[src/rtl/gate_test_sequencer.sv]
// Gate-test run sequencer: walks the loaded vectors, drives each input onto the
// DUT, waits for it to settle, captures and writes back the response, and
// tallies pass/fail. Owns the memory port while busy.
module gate_test_sequencer #(
  parameter logic [15:0] IN_BASE       = 16'h0008,
  parameter logic [15:0] EXP_BASE      = 16'h0010,
  parameter logic [15:0] OUT_BASE      = 16'h0018,
  parameter int unsigned SETTLE_CYCLES = 4,
  parameter logic [7:0]  OUT_MASK      = 8'hFF
) (
  input  logic        clk,
  input  logic        rst,
  input  logic        start,
  input  logic [7:0]  vec_count,
  output logic [15:0] mem_addr,
  output logic        mem_rd_en,
  input  logic [7:0]  mem_rd_data,
  output logic        mem_wr_en,
  output logic [7:0]  mem_wr_data,
  output logic [7:0]  dut_in,
  input  logic [7:0]  dut_out,
  output logic        busy,
  output logic        done,
  output logic [7:0]  pass_count,
  output logic [7:0]  fail_count,
  output logic [7:0]  first_fail_idx,
  output logic        any_fail
);

  typedef enum logic [3:0] {
    StIdle, StRdIn, StWaitIn, StRdExp, StWaitExp, StSettle, StCapture, StWrite, StDone
  } state_e;

  localparam logic [7:0] SettleInit = 8'(SETTLE_CYCLES);

  state_e      state_q, state_d;
  logic [7:0]  idx_q, idx_d;
  logic [7:0]  count_q, count_d;
  logic [7:0]  exp_q, exp_d;
  logic [7:0]  res_q, res_d;
  logic [7:0]  settle_q, settle_d;
  logic [7:0]  dut_in_q, dut_in_d;
  logic [7:0]  pass_q, pass_d;
  logic [7:0]  fail_q, fail_d;
  logic [7:0]  ffi_q, ffi_d;
  logic        any_fail_q, any_fail_d;
  logic        busy_q, busy_d;
  logic        done_q, done_d;
  logic        rd_en_q, rd_en_d;
  logic        wr_en_q, wr_en_d;
  logic [15:0] addr_q, addr_d;

  // Next-state, datapath updates and registered-output decode.
  always_comb begin
    state_d    = state_q;
    idx_d      = idx_q;
    count_d    = count_q;
    exp_d      = exp_q;
    res_d      = res_q;
    settle_d   = settle_q;
    dut_in_d   = dut_in_q;
    pass_d     = pass_q;
    fail_d     = fail_q;
    ffi_d      = ffi_q;
    any_fail_d = any_fail_q;
    addr_d     = addr_q;

    unique case (state_q)
      StIdle: begin
        if (start) begin
          pass_d     = 8'h00;
          fail_d     = 8'h00;
          any_fail_d = 1'b0;
          ffi_d      = 8'hFF;
          if (vec_count != 8'h00) begin
            count_d = vec_count;
            idx_d   = 8'h00;
            state_d = StRdIn;
          end else begin
            state_d = StDone;
          end
        end
      end
      StRdIn:   state_d = StWaitIn;
      StWaitIn: begin
        dut_in_d = mem_rd_data;
        state_d  = StRdExp;
      end
      StRdExp:  state_d = StWaitExp;
      StWaitExp: begin
        exp_d    = mem_rd_data;
        settle_d = SettleInit;
        state_d  = StSettle;
      end
      StSettle: begin
        // Counts down to 1, so this state lasts exactly SETTLE_CYCLES cycles.
        settle_d = settle_q - 8'd1;
        if (settle_q <= 8'd1) state_d = StCapture;
      end
      StCapture: begin
        res_d = dut_out;
        if ((dut_out & OUT_MASK) == (exp_q & OUT_MASK)) begin
          pass_d = pass_q + 8'd1;
        end else begin
          fail_d     = fail_q + 8'd1;
          any_fail_d = 1'b1;
          if (ffi_q == 8'hFF) ffi_d = idx_q;
        end
        state_d = StWrite;
      end
      StWrite: begin
        if (idx_q == count_q - 8'd1) begin
          state_d = StDone;
        end else begin
          idx_d   = idx_q + 8'd1;
          state_d = StRdIn;
        end
      end
      StDone:  state_d = StIdle;
      default: state_d = StIdle;
    endcase

    // Strobes and flags are decoded from the state being entered so that the
    // registered outputs line up with the state they belong to.
    busy_d  = (state_d != StIdle) && (state_d != StDone);
    done_d  = (state_d == StDone);
    rd_en_d = (state_d == StRdIn) || (state_d == StRdExp);
    wr_en_d = (state_d == StWrite);
    case (state_d)
      StRdIn:  addr_d = IN_BASE + {8'h00, idx_d};
      StRdExp: addr_d = EXP_BASE + {8'h00, idx_d};
      StWrite: addr_d = OUT_BASE + {8'h00, idx_d};
      default: addr_d = addr_q;
    endcase
  end

  // State and datapath registers with synchronous reset.
  always_ff @(posedge clk) begin
    if (rst) begin
      state_q    <= StIdle;
      idx_q      <= 8'h00;
      count_q    <= 8'h00;
      exp_q      <= 8'h00;
      res_q      <= 8'h00;
      settle_q   <= 8'h00;
      dut_in_q   <= 8'h00;
      pass_q     <= 8'h00;
      fail_q     <= 8'h00;
      ffi_q      <= 8'hFF;
      any_fail_q <= 1'b0;
      busy_q     <= 1'b0;
      done_q     <= 1'b0;
      rd_en_q    <= 1'b0;
      wr_en_q    <= 1'b0;
      addr_q     <= 16'h0000;
    end else begin
      state_q    <= state_d;
      idx_q      <= idx_d;
      count_q    <= count_d;
      exp_q      <= exp_d;
      res_q      <= res_d;
      settle_q   <= settle_d;
      dut_in_q   <= dut_in_d;
      pass_q     <= pass_d;
      fail_q     <= fail_d;
      ffi_q      <= ffi_d;
      any_fail_q <= any_fail_d;
      busy_q     <= busy_d;
      done_q     <= done_d;
      rd_en_q    <= rd_en_d;
      wr_en_q    <= wr_en_d;
      addr_q     <= addr_d;
    end
  end

  assign mem_addr       = addr_q;
  assign mem_rd_en      = rd_en_q;
  assign mem_wr_en      = wr_en_q;
  assign mem_wr_data    = res_q;
  assign dut_in         = dut_in_q;
  assign busy           = busy_q;
  assign done           = done_q;
  assign pass_count     = pass_q;
  assign fail_count     = fail_q;
  assign first_fail_idx = ffi_q;
  assign any_fail       = any_fail_q;

endmodule

[config.mk]
export PLATFORM = asap7
export DESIGN_NAME = gate_test_sequencer
export DESIGN_NICKNAME = d
export VERILOG_FILES = /design/src/rtl/gate_test_sequencer.sv
export SDC_FILE = /design/constraint.sdc
export NUM_CORES = 1
export LEC_CHECK = 0
export ABC_AREA = 1
export BUFFER_PORTS_ARGS = -buffer_cell BUFx2_ASAP7_75t_R
export CAP_MARGIN = 40
export CORE_ASPECT_RATIO = 0.9
export CORE_UTILIZATION = 35
export CORNER = TC
export CTS_CLUSTER_DIAMETER = 50
export DETAILED_ROUTE_END_ITERATION = 12
export SETUP_SLACK_MARGIN = 40.0
export SYNTH_ARGS = -nofsm -noshare
export SYNTH_HDL_FRONTEND = slang
export SYNTH_SLANG_ARGS = --single-unit
[constraint.sdc]
# times in ps, capacitances in fF
create_clock -name clk -period 370 [get_ports clk]
set_input_delay 18.5 -clock clk [delete_from_list [all_inputs] [get_ports clk]]
set_output_delay 18.5 -clock clk [all_outputs]
set_load 1 [all_outputs]
=== Word level (Yosys, flattened, before mapping) ===
Index checks and enable logic that the tools add are counted.
Widths: inputs -> output; s select.

* Word-level logic and storage cells: 79
* Bits of input ports: 27
* Flip-flop bits (word level): 97
* Output and inout port bits: 61

* Add/sub/neg operators: 8
* Reductions and logical operators: 12
* Eq/ne operators: 19
* Magnitude comparators: 1
* Multiplexer cells: 23

{| class="wikitable"
|+ Operator list
! cell !! number
|-
| $pmux 8 s2 || 5
|-
| $mux 8 || 9
|-
| $pmux 16 s3 || 1
|-
| $pmux 4 s8 || 1
|-
| $add 8x1->8 const B || 3
|-
| $eq 4x3->1 const B || 5
|-
| $add 5x8->9 const A || 2
|-
| $eq 8x8->1 || 2
|-
| $mux 4 || 4
|-
| $sub 8x1->8 const B || 2
|-
| $eq 4x2->1 const B || 3
|-
| $add 4x8->9 const A || 1
|-
| $reduce_and 3->1 || 3
|-
| $eq 4x1->1 const B || 2
|-
| $eq 8x8->1 const B || 1
|-
| $le 8x1->1 const B || 1
|-
| $ne 2x2->1 const B || 4
|-
| $reduce_bool 8->1 || 1
|-
| $eq 4x4->1 const B || 1
|-
| $logic_not 4->1 || 1
|-
| $ne 4x4->1 const B || 1
|-
| $reduce_and 4->1 || 1
|-
| $reduce_bool 2->1 || 2
|-
| $reduce_bool 4->1 || 1
|-
| 5 further kinds || 6
|}

=== Depth between registers and ports, before layout ===
Gate-level depths: netlist of run 1.

* Depth after elaboration: 6
* Mapped depth: 17
* Depth with buffers taken out: 17

=== Least setup slack after synthesis of run 1 ===
No wires, ideal clock.

* Path type: flip-flop to flip-flop
* From: register count_q[2]
* To: register addr_q[7] (netlist: mem_addr[7])
* Arrival: 397.4 ps
* Clock period less this slack: 417.6 ps
* Library setup time: 20.3 ps
* Required time: 349.7 ps
* Path buffers: 0
* Slack: -47.6 ps
* Stages on the path, launching flop included: 17
* Path through: DFFHQNx1 > NAND3x2 > NOR2x2 > INVx2 > NAND2x1 > NAND2x2 > INVx2 > NOR2x2 > AOI21x1 > INVx2 > AND3x2 > OR2x6 > NAND2x2 > INVx6 > NOR2x1 > AND2x4 > NOR2x2

* Longest elaborated chain between the ends: 6
* Elaborated cells on any way between the ends: 14
* Those cells by class: add/sub (4); eq/ne (4); mux (5); reduce/logical (1)

{| class="wikitable"
|+ RTL lines
! item !! RTL line !! text
|-
| start, declared || 38 || <nowiki>logic [7:0] count_q, count_d;</nowiki>
|-
| start signal, assigned || 159 || <nowiki>count_q <= count_d;</nowiki>
|-
| $sub 8x1->8 * || 112 || <nowiki>if (idx_q == count_q - 8'd1) begin</nowiki>
|-
| $eq 8x8->1 * || 112 ||
|-
| $mux 8 or $mux 4 (tied branches) || 112 ||
|-
| $pmux 8 s2 or $pmux 4 s8 (tied branches) || 68 || <nowiki>unique case (state_q)</nowiki>
|-
| $add 5x8->9 (tied with other cells) || 132 || <nowiki>StWrite: addr_d = OUT_BASE + {8'h00, idx_d};</nowiki>
|-
| $pmux 16 s3 or $reduce_bool 3->1 (tied branches) || -- ||
|-
| end signal, assigned || 172 || <nowiki>addr_q <= addr_d;</nowiki>
|-
| end, declared || 51 || <nowiki>logic [15:0] addr_q, addr_d;</nowiki>
|}

Mark *: on every way between the ends. The rest lies on a longest branch, timed or not. The select of a mux whose other input is x is not followed.
A chain may end at the register's enable or synchronous reset.

=== Worst setup path after layout of run 1 ===
* From: register count_q[0]
* To: register addr_q[7] (netlist: mem_addr[7])

Same word-level chain as after synthesis.

==> flow_summary_export.csv, run 1 <==
group,metric,value,unit
status,run_status,"complete, but fails checks",
status,violations,"negative setup slack",
flow_run,max_cap_check_violation_count,0,
final_layout,largest_reg_flops,9,
setup_path,critical_path.max_fanout,6,
floorplanning,top_level_ports,88,
cts,cts_buffers,9,
power,power_report.internal_total,0.556,mW
drt,drtIter0Drc,67,
power,pwr-share-comb,39.1,%
setup_path,critical_path.endpoint,"mem_addr[7]",
placed_design,gpl.final_weighted_congestion,0.553,
yosys,seq_area_frac_synth,35.6,%
floorplanning,placementRows,50,
final_layout,flow.area_growth_from_synthesis,31.4,%
cts,clk_pin_slew,33,ps
drt,first_pass_iters,4,
setup_path,worst_setup_path_startpoint,"count_q[0]",
floorplanning,initial_standard_cell_utilization_of_the_core,35.6,%
cts,cts.path.max_buffers,2,
placed_design,dpl.hpwl,1190,um
setup_path,timing.critical_path.required,427,ps
timing,timing.final.hold_violations,0,
floorplanning,overall_die_width,17.2,um
timing,timing.fmax,2.52,GHz
timing,finalCritPeriodShare,107,%
timing,timing_max_transition_violations_final,0,
power,switchingPower,0.297,mW
yosys,yosysTopAreaCellShare,35.6,%
setup_path,crit_arrival,454,ps
cts,htree_levels,3,
cts,tritoncts,"built",
drt,drt-total-wl,1600,um
floorplanning,floorplan.die_area,270,um^2
yosys,synth_warnings,1,
final_layout,finish.instance_area,95.9,um^2
drt,avgRoutedWirePerCell,1.73,um
timing,rsz_0062_raised_after_global_routing,"true",
setup_path,worstPathBufferInverterCount,3,
placed_design,portBuffers,80,
timing,worst_pin_slew,131,ps
cts,numClockSinks,89,
power,seq_power_share,39.8,%
placed_design,placed_area,86.0,um^2
timing,worst_clock_skew,5.99,ps
setup_path,r2r_start,"count_q[0]",
power,power_frac_clock,21.1,%
placed_design,place_ws,-34.4,ps
setup_path,worstSetupEndpointType,"flip-flop",
global_routing,grt_usage,7.40,%
min_path,class_of_the_tightest_hold_or_removal_check,"in -> reg",
timing,layout_setup_ws,-27.0,ps
yosys,synth_area,73.0,um^2
drt,dr_vias,5655,
yosys,syn_area_per_cell,0.120,um^2
drt,routed_via_density,6.11,
final_layout,final_layout_size_suffix_gt1_share,49.2,%
setup_path,worstPathCellList,"NAND3x2 > BUFx6f > AOI21x1 > INVx1 > AOI21x1 > NAND2x2 > NOR2x2 > AOI21x1 > INVx2 > AND3x4 > OR2x6 > NAND2x2 > OA21x2 > OAI21x1 > NOR2x2",
min_path,timing.hold.worst_path_depth,4,
drt,drt.antenna.violating_nets,0,
setup_path,timing.critical_path.depth,15,
power,leakage,97.0,nW
setup_path,r2r_setup_slack,-27,ps
setup_path,critical_path.reg2reg.endpoint,"mem_addr[7]",
global_routing,grt_start_max_net_pins,52,
setup_path,slowest_stage,"DFFHQNx2_ASAP7_75t_R",
yosys,synth_area_leaders,"DFFHQNx1_ASAP7_75t_R (36%), OA21x2_ASAP7_75t_R (9.8%), NOR2x1_ASAP7_75t_R (7.2%), NAND2x1_ASAP7_75t_R (6.7%), INVx1_ASAP7_75t_R (6.0%)",
yosys,gate_count_of_the_mapped_netlist,607,
yosys,synth_area_leader_cell,"DFFHQNx1_ASAP7_75t_R",
setup_path,crit_path_start_kind,"flip-flop",
setup_path,r2r_cells,15,
power,powerDensity,8900,nW/um^2
final_layout,final_common_cell,"BUFx2_ASAP7_75t_R",
setup_path,worst_path_top_cell_family_by_delay,"simple AND/OR/NAND/NOR gates",
floorplanning,die_height,15.7,um
timing,relSlewSlack,59.0,%
timing,finalSetupViolations,12,
global_routing,gr-total-overflow,0,
drt,drc,0,
yosys,synth.lib_cells_used.distinct,36,
timing,timing.final.crit_period,397,ps
cts,clock_latency_late_sink,69,ps
power,p_sw_share,34.8,%
setup_path,crit_path_max_incr_delay,74,ps
final_layout,nets,847,
power,ir_worst_vdd,2.70,mV
floorplanning,fp.coreArea,205,um^2
global_routing,grt_first_pass_wirelength,2600,um
setup_path,timing.setup.critical_path_class,"reg -> reg",
setup_path,critPathMostFrequentCell,"AOI21x1_ASAP7_75t_R",
yosys,synth-seq-cells,89,
final_layout,layout_common_cells,"BUFx2_ASAP7_75t_R (137), INVx1_ASAP7_75t_R (95), DFFHQNx1_ASAP7_75t_R (87)",
final_layout,antenna_cells_inserted,0,
cts,clock-root-buffer,"BUFx4_ASAP7_75t_R",
global_routing,grt_pass1_vias,5580,
[routing by layer]
| metal | GRT usage, % | wire, um | part of all wire [%] |
|---|---|---|---|
| M5 | 1.87 | 43 | 2.7 |
| M3 | 15.2 | 788 | 49 |
| M4 | 2.38 | 105 | 6.5 |
| M6 | 0 | 0 | 0 |
| M2 | 16.4 | 666 | 42 |
| M7 | 0 | 0 | 0 |
[how the worst min path moves through the flow]
stage | from | to | slack [ps]
floorplan | vec_count[0] | count_q[0] | 27
global placement | vec_count[2] | count_q[2] | 45
detailed placement | vec_count[2] | count_q[2] | 45
CTS | vec_count[2] | count_q[2] | 0.1
global route | dut_out[4] | mem_wr_data[4] | 0.1
finish | mem_rd_data[7] | dut_in[7] | 4
[layout make-up]
| cell class | instances | area, um^2 |
|---|---|---|
| Clock buffer | 9 | 0.919 |
| Clock inverter | 7 | 1.02 |
| Fill cell | 1046 | 109 |
| Inverter | 106 | 4.88 |
| Multi-Input combinational cell | 383 | 41.0 |
| Sequential cell | 89 | 26.0 |
| Tap cell | 100 | 2.92 |
| Tie cell | 7 | 0.306 |
| Timing Repair Buffer | 224 | 18.8 |
[cell usage after synthesis, drive strengths merged]
library cell    n
AND2           24
NOR3            3
OAI22           5
INV           106
NOR2           65
OA21           70
AO32            1
AO221           1
OR2             2
OR3            14
OR5             1
NAND2          61
AO21           16
AND3           27
TIELO           1
OAI21          15
AOI21          23
NAND3          12
XOR2           16
AOI211          1
OA211          17
OR4             2
AND4            4
DFFHQN         89
XNOR2           3
BUF            28
[worst register-to-register path, stage by stage, from the launching register on]
cell and delay [ps]:
DFFHQNx2_ASAP7_75t_R 74, NAND3x2_ASAP7_75t_R 38, BUFx6f_ASAP7_75t_R 28, AOI21x1_ASAP7_75t_R 13, INVx1_ASAP7_75t_R 13, AOI21x1_ASAP7_75t_R 14, NAND2x2_ASAP7_75t_R 16, NOR2x2_ASAP7_75t_R 14
AOI21x1_ASAP7_75t_R 23, INVx2_ASAP7_75t_R 16, AND3x4_ASAP7_75t_R 27, OR2x6_ASAP7_75t_R 27, NAND2x2_ASAP7_75t_R 24, OA21x2_ASAP7_75t_R 33, OAI21x1_ASAP7_75t_R 15, NOR2x2_ASAP7_75t_R 11
[what timing repair did]
item                                    4_1_cts  5_1_grt
hold endpoints to repair                     36        8
hold buffers                                 49        8
endpoints found under the setup margin       29       24
pin swaps                                    42       20
setup buffers                                22        5
gates resized for setup                      17        6
[cells by family after synthesis]
logic type                Yosys count  share of synthesized area (%)
and+or+nand+nor                   215                           28.6
xor gates and xnor gates           19                           4.20
other                               1                         0.0599
DFF                                89                           35.6
buffers and inverters             134                           9.45
AOI/OAI and AO/OA                 149                           22.1
[per-stage QoR]
stage / instances / power, mW / hold slack (ps) / util, % / TNS (ps)
final: 925 / 0.853 / 4.00 / 46.8 / -239
after global routing: 925 / 0.884 / 0.132 / 46.8 / -450
after CTS: 912 / 0.851 / 0.115 / 46.1 / -231
after detailed placement: 825 / 0.651 / 44.9 / 42.0 / -263
after global placement: 825 / 0.649 / 44.9 / 42.0 / -207
after floorplan: 613 / 0.569 / 26.6 / - / -320
[power groups by stage]
| stage | logic [mW] | clock network [mW] | registers [mW] |
|---|---|---|---|
| 3_3_place_gp | 0.296 | 0 | 0.353 |
| 3_5_place_dp | 0.298 | 0 | 0.353 |
| 5_1_grt | 0.349 | 0.193 | 0.341 |
| 4_1_cts | 0.327 | 0.184 | 0.340 |
| 2_1_floorplan | 0.217 | 0 | 0.352 |
| 6_report | 0.333 | 0.180 | 0.340 |
(Power assumes the default switching activity.)
==> inputs of run 2 (changes only) <==
- SETUP_SLACK_MARGIN: 40.0 -> 30.0
==> flow_summary_export.csv, run 2 (synthesis gave the netlist of run 1 again) <==
group,metric,value,unit
final_layout,final_common_cell,"BUFx2_ASAP7_75t_R",
placed_design,post_placement_cell_count,824,
floorplanning,floorplan.die_area,270,um^2
final_layout,nets,832,
timing,finalCritPeriodShare,107,%
setup_path,crit_arrival,447,ps
final_layout,filler_cell_count,1049,
global_routing,grt_first_pass_wirelength,2570,um
placed_design,portBuffers,80,
floorplanning,fp.coreArea,205,um^2
cts,numClockSinks,89,
floorplanning,initial_standard_cell_utilization_of_the_core,35.6,%
setup_path,r2r_setup_slack,-25,ps
final_layout,final_layout_size_suffix_gt1_share,48.1,%
drt,first_pass_iters,4,
floorplanning,top_level_ports,88,
global_routing,gr-total-overflow,0,
timing,rsz_0062_raised_after_global_routing,"true",
cts,tritoncts,"built",
flow_run,max_cap_check_violation_count,0,
timing,finalSetupViolations,10,
final_layout,antenna_cells_inserted,0,
cts,htree_levels,3,
power,fin_total_pwr,0.846,mW
setup_path,crit_path_start_kind,"flip-flop",
status,violations,"negative setup slack",
setup_path,critical_path.max_fanout,7,
drt,drc,0,
min_path,timing.hold.worst_path_depth,4,
drt,routed_via_density,6.15,
timing,timing_max_transition_violations_final,0,
timing,worst_clock_skew,5.20,ps
global_routing,grt_usage,7.28,%
drt,drt-total-wl,1580,um
final_layout,footprint_of_the_multi_input_gates,40.8,um^2
global_routing,grt_pass1_vias,5566,
placed_design,dpl.hpwl,1210,um
placed_design,gpl.final_weighted_congestion,0.560,
timing,worst_pin_slew,139,ps
timing,hold-worst-slack,6.04,ps
floorplanning,overall_die_width,17.2,um
drt,dr_vias,5596,
final_layout,post_layout_nonfiller_instances,910,
timing,tns,-204,ps
floorplanning,die_height,15.7,um
power,ir_worst_vdd,2.84,mV
min_path,class_of_the_tightest_hold_or_removal_check,"in -> reg",
global_routing,grt_start_max_net_pins,52,
setup_path,worst_setup_path_startpoint,"count_q[1]",
drt,drt.antenna.violating_nets,0,
cts,cts_buffers,9,
cts,cts.path.max_buffers,2,
setup_path,worstSetupEndpointType,"flip-flop",
final_layout,seq_area,26.0,um^2
timing,timing.fmax,2.53,GHz
power,leakage,94.7,nW
setup_path,r2r_cells,15,
cts,clk_pin_slew,29,ps
cts,clock_latency_late_sink,66,ps
timing,timing.final.crit_period,395,ps
final_layout,largest_reg_flops,9,
power,powerDensity,8980,nW/um^2
setup_path,timing.critical_path.required,422,ps
cts,clock-root-buffer,"BUFx4_ASAP7_75t_R",
floorplanning,placementRows,50,
final_layout,layout_common_cells,"BUFx2_ASAP7_75t_R (130), INVx1_ASAP7_75t_R (95), DFFHQNx1_ASAP7_75t_R (87)",
setup_path,timing.setup.critical_path_class,"reg -> reg",
setup_path,critical_path.endpoint,"mem_addr[2]",
setup_path,r2r_start,"count_q[1]",
timing,relSlewSlack,56.5,%
final_layout,flow.area_growth_from_synthesis,29.1,%
timing,timing.final.hold_violations,0,
drt,avgRoutedWirePerCell,1.73,um
drt,drtIter0Drc,53,
setup_path,critical_path.reg2reg.endpoint,"mem_addr[2]",
timing,layout_setup_ws,-24.8,ps
status,run_status,"complete, but fails checks",
## run 2: cell types whose count changed in the layout (fill, tap and decap cells not counted), moves of 2 or more
cell and change:
BUFx10_ASAP7_75t_R +3, BUFx2_ASAP7_75t_R -7, BUFx6f_ASAP7_75t_R -5, INVx5_ASAP7_75t_R -3, INVx8_ASAP7_75t_R -2, NAND3x1_ASAP7_75t_R +2
NAND3x2_ASAP7_75t_R -2
## run 2: final cells by class
class | count | area share [%]
multi-input combinational | 383 | 43.3
sequential | 89 | 27.6
timing repair buffer | 209 | 18.2
tap | 100 | 3.10
inverter | 106 | 5.20
tie | 7 | 0.325
clock inverter | 3 | 0.573
clock buffer | 13 | 1.70
## run 2: per-layer routing
metal | global-route usage, % | vias to the layer above | routed length (um)
M6 | 0 | 0 | 0
M7 | 0 | - | 0
M5 | 2.01 | 0 | 55
M3 | 14.4 | 235 | 747
M1 | - | 2321 | -
M4 | 2.34 | 57 | 106
M2 | 16.7 | 2983 | 669
## run 2: repair_timing
action / CTS / global route
endpoints found under the setup margin: 25 / 21
hold buffers: 49 / 0
endpoints found under the hold margin: 34 / 0
gates resized for setup: 18 / 6
pin swaps: 43 / 19
setup buffers: 19 / 2
## run 2: worst min path at each step
stage / startpoint / end / slack, ps
6_report: vec_count[2] / count_q[2] / 6
5_1_grt: vec_count[0] / count_q[0] / 1
4_1_cts: vec_count[2] / count_q[2] / 3
3_5_place_dp: vec_count[2] / count_q[2] / 45
3_3_place_gp: vec_count[2] / count_q[2] / 45
2_1_floorplan: vec_count[0] / count_q[0] / 27
## run 2: power breakdown
group | internal [mW] | switching (mW)
sequential | 0.324 | 0.0163
clock | 0.0861 | 0.105
combinational | 0.160 | 0.155
total | 0.570 | 0.276
## run 2: through the flow
step           area (um^2)  util [%]  setup WS (ps)
2_1_floorplan         73.6         -          -42.6
3_3_place_gp          85.6      41.8          -27.3
3_5_place_dp          85.6      41.8          -35.0
4_1_cts               93.8      45.8          -27.4
5_1_grt               94.2      46.0          -41.7
6_report              94.2      46.0          -24.8
## run 2: worst max-delay path: stages (launching register included)
cell and delay, ps:
DFFHQNx1_ASAP7_75t_R 72, BUFx6f_ASAP7_75t_R 30, XNOR2x2_ASAP7_75t_R 40, NOR2x1_ASAP7_75t_R 14, NOR2x1_ASAP7_75t_R 13, AOI21x1_ASAP7_75t_R 18, NAND2x2_ASAP7_75t_R 12, NOR2x2_ASAP7_75t_R 15
AND3x1_ASAP7_75t_R 29, NOR2x1_ASAP7_75t_R 16, NAND2x1_ASAP7_75t_R 14, OR2x6_ASAP7_75t_R 24, NAND2x2_ASAP7_75t_R 17, BUFx3_ASAP7_75t_R 27, AO21x1_ASAP7_75t_R 24, AOI21x1_ASAP7_75t_R 13
==> inputs of run 3 (changes only) <==
- SKIP_CTS_REPAIR_TIMING: default -> 1
==> flow_summary_export.csv, run 3 (synthesis gave the netlist of run 1 again) <==
group,metric,value,unit
setup_path,critical_path.endpoint,"mem_addr[7]",
placed_design,dpl.hpwl,1210,um
final_layout,layout_common_cells,"BUFx2_ASAP7_75t_R (130), INVx1_ASAP7_75t_R (96), DFFHQNx1_ASAP7_75t_R (87)",
floorplanning,floorplan.die_area,270,um^2
drt,drtIter0Drc,35,
cts,tritoncts,"built",
global_routing,gr-total-overflow,0,
floorplanning,placementRows,50,
timing,finalSetupViolations,10,
drt,dr_vias,5612,
cts,clock_latency_late_sink,66,ps
final_layout,final_layout_size_suffix_gt1_share,47.5,%
timing,worst_pin_slew,145,ps
final_layout,post_layout_nonfiller_instances,902,
floorplanning,initial_standard_cell_utilization_of_the_core,35.6,%
drt,avgRoutedWirePerCell,1.74,um
final_layout,nets,824,
drt,drt-total-wl,1570,um
placed_design,post_placement_cell_count,824,
flow_run,max_cap_check_violation_count,0,
timing,timing_max_transition_violations_final,0,
floorplanning,die_height,15.7,um
global_routing,grt_start_max_net_pins,52,
global_routing,grt-busiest-layer,"M2",
setup_path,worst_setup_path_startpoint,"count_q[2]",
setup_path,crit_arrival,452,ps
global_routing,grt_first_pass_wirelength,2440,um
setup_path,crit_path_max_incr_delay,72,ps
setup_path,r2r_setup_slack,-27,ps
cts,cts_buffers,9,
power,ir_worst_vdd,2.81,mV
final_layout,flow.area_growth_from_synthesis,28.0,%
setup_path,timing.critical_path.required,425,ps
setup_path,worstPathCellList,"BUFx3 > INVx1 > NOR2x1 > NAND2x1 > NAND3x1 > NAND3x1 > NOR2x2 > AOI21x1 > INVx2 > AND3x4 > OR2x6 > NAND2x2 > OA21x2 > OAI21x1 > NOR2x2",
timing,hold-worst-slack,6.09,ps
status,run_status,"complete, but fails checks",
placed_design,gpl.final_weighted_congestion,0.560,
final_layout,filler_cell_count,1072,
cts,cts.path.max_buffers,2,
floorplanning,top_level_ports,88,
timing,timing.final.hold_violations,0,
timing,timing.fmax,2.52,GHz
global_routing,use_m3,13.5,%
cts,htree_levels,3,
setup_path,critical_path.reg2reg.endpoint,"mem_addr[7]",
floorplanning,overall_die_width,17.2,um
timing,rsz_0062_raised_after_global_routing,"true",
final_layout,final_core_util,45.6,%
min_path,class_of_the_tightest_hold_or_removal_check,"in -> reg",
final_layout,largest_reg_flops,9,
final_layout,antenna_cells_inserted,0,
global_routing,grt_util_m4,2.40,%
power,powerDensity,8960,nW/um^2
drt,drc,0,
timing,layout_setup_ws,-26.6,ps
global_routing,grt_usage,6.99,%
power,leakage,93.2,nW
timing,finalCritPeriodShare,107,%
timing,timing.final.crit_period,397,ps
setup_path,timing.setup.critical_path_class,"reg -> reg",
setup_path,critical_path.max_fanout,6,
setup_path,r2r_start,"count_q[2]",
drt,first_pass_iters,4,
setup_path,crit_path_start_kind,"flip-flop",
final_layout,final_common_cell,"BUFx2_ASAP7_75t_R",
setup_path,worstSetupEndpointType,"flip-flop",
timing,tns,-218,ps
cts,clock-root-buffer,"BUFx4_ASAP7_75t_R",
drt,routed_via_density,6.22,
status,violations,"negative setup slack",
timing,relSlewSlack,54.8,%
cts,clk_pin_slew,28,ps
setup_path,slowest_stage,"DFFHQNx2_ASAP7_75t_R",
global_routing,global_route.usage.m2,16.1,%
drt,drt.antenna.violating_nets,0,
placed_design,portBuffers,80,
global_routing,grt_pass1_vias,5150,
setup_path,r2r_cells,15,
placed_design,placed_area,85.6,um^2
cts,numClockSinks,89,
timing,worst_clock_skew,5.04,ps
final_layout,finish.instance_area,93.4,um^2
floorplanning,fp.coreArea,205,um^2
[run 3: power by group]
| group | internal [mW] | leakage [nW] | switching [mW] | total, mW |
|---|---|---|---|---|
| Sequential | 0.324 | 19.8 | 0.0163 | 0.341 |
| Clock | 0.0861 | 2.49 | 0.104 | 0.190 |
| Combinational | 0.153 | 70.9 | 0.153 | 0.306 |
| Total | 0.563 | 93.2 | 0.274 | 0.837 |
[run 3: worst min path at each step]
stage,start,to,slack (ps),cells past startpoint
after global placement,vec_count[2],count_q[2],45,2
after detailed placement,vec_count[2],count_q[2],45,2
after global routing,vec_count[0],count_q[0],1,4
after floorplan,vec_count[0],count_q[0],27,1
after CTS,vec_count[2],count_q[2],-32,2
final,vec_count[2],count_q[2],6,4
[run 3: metal layers]
layer	share of wire [%]	up-vias	wire [um]
M1	-	2305	-
M2	43	3019	673
M3	47	229	744
M4	6.3	59	99
M5	3.6	0	56
M6	0	0	0
M7	0	-	0
[run 3: final cells by class]
class	instances	area [um^2]	area share, %
Tie cell	7	0.306	0.328
Multi-Input combinational cell	383	40.8	43.7
Inverter	106	4.87	5.21
Clock buffer	13	1.60	1.72
Timing Repair Buffer	201	16.4	17.5
Sequential cell	89	26.0	27.8
Clock inverter	3	0.539	0.578
Tap cell	100	2.92	3.12
[run 3: worst max-delay path: cells and delay by family, from the launching register on]
kind / cells / cell delay [ps]
buffers and inverters: 3 / 61
DFF: 1 / 72
AOI/OAI and AO/OA: 3 / 69
and+or+nand+nor: 9 / 180
[run 3: metrics by stage]
stage / setup slack [ps] / power, mW
detailed placement: -35.0 / 0.644
CTS: -41.2 / 0.827
global placement: -27.3 / 0.640
finish: -26.6 / 0.837
global route: -45.1 / 0.867
floorplan: -42.6 / 0.569
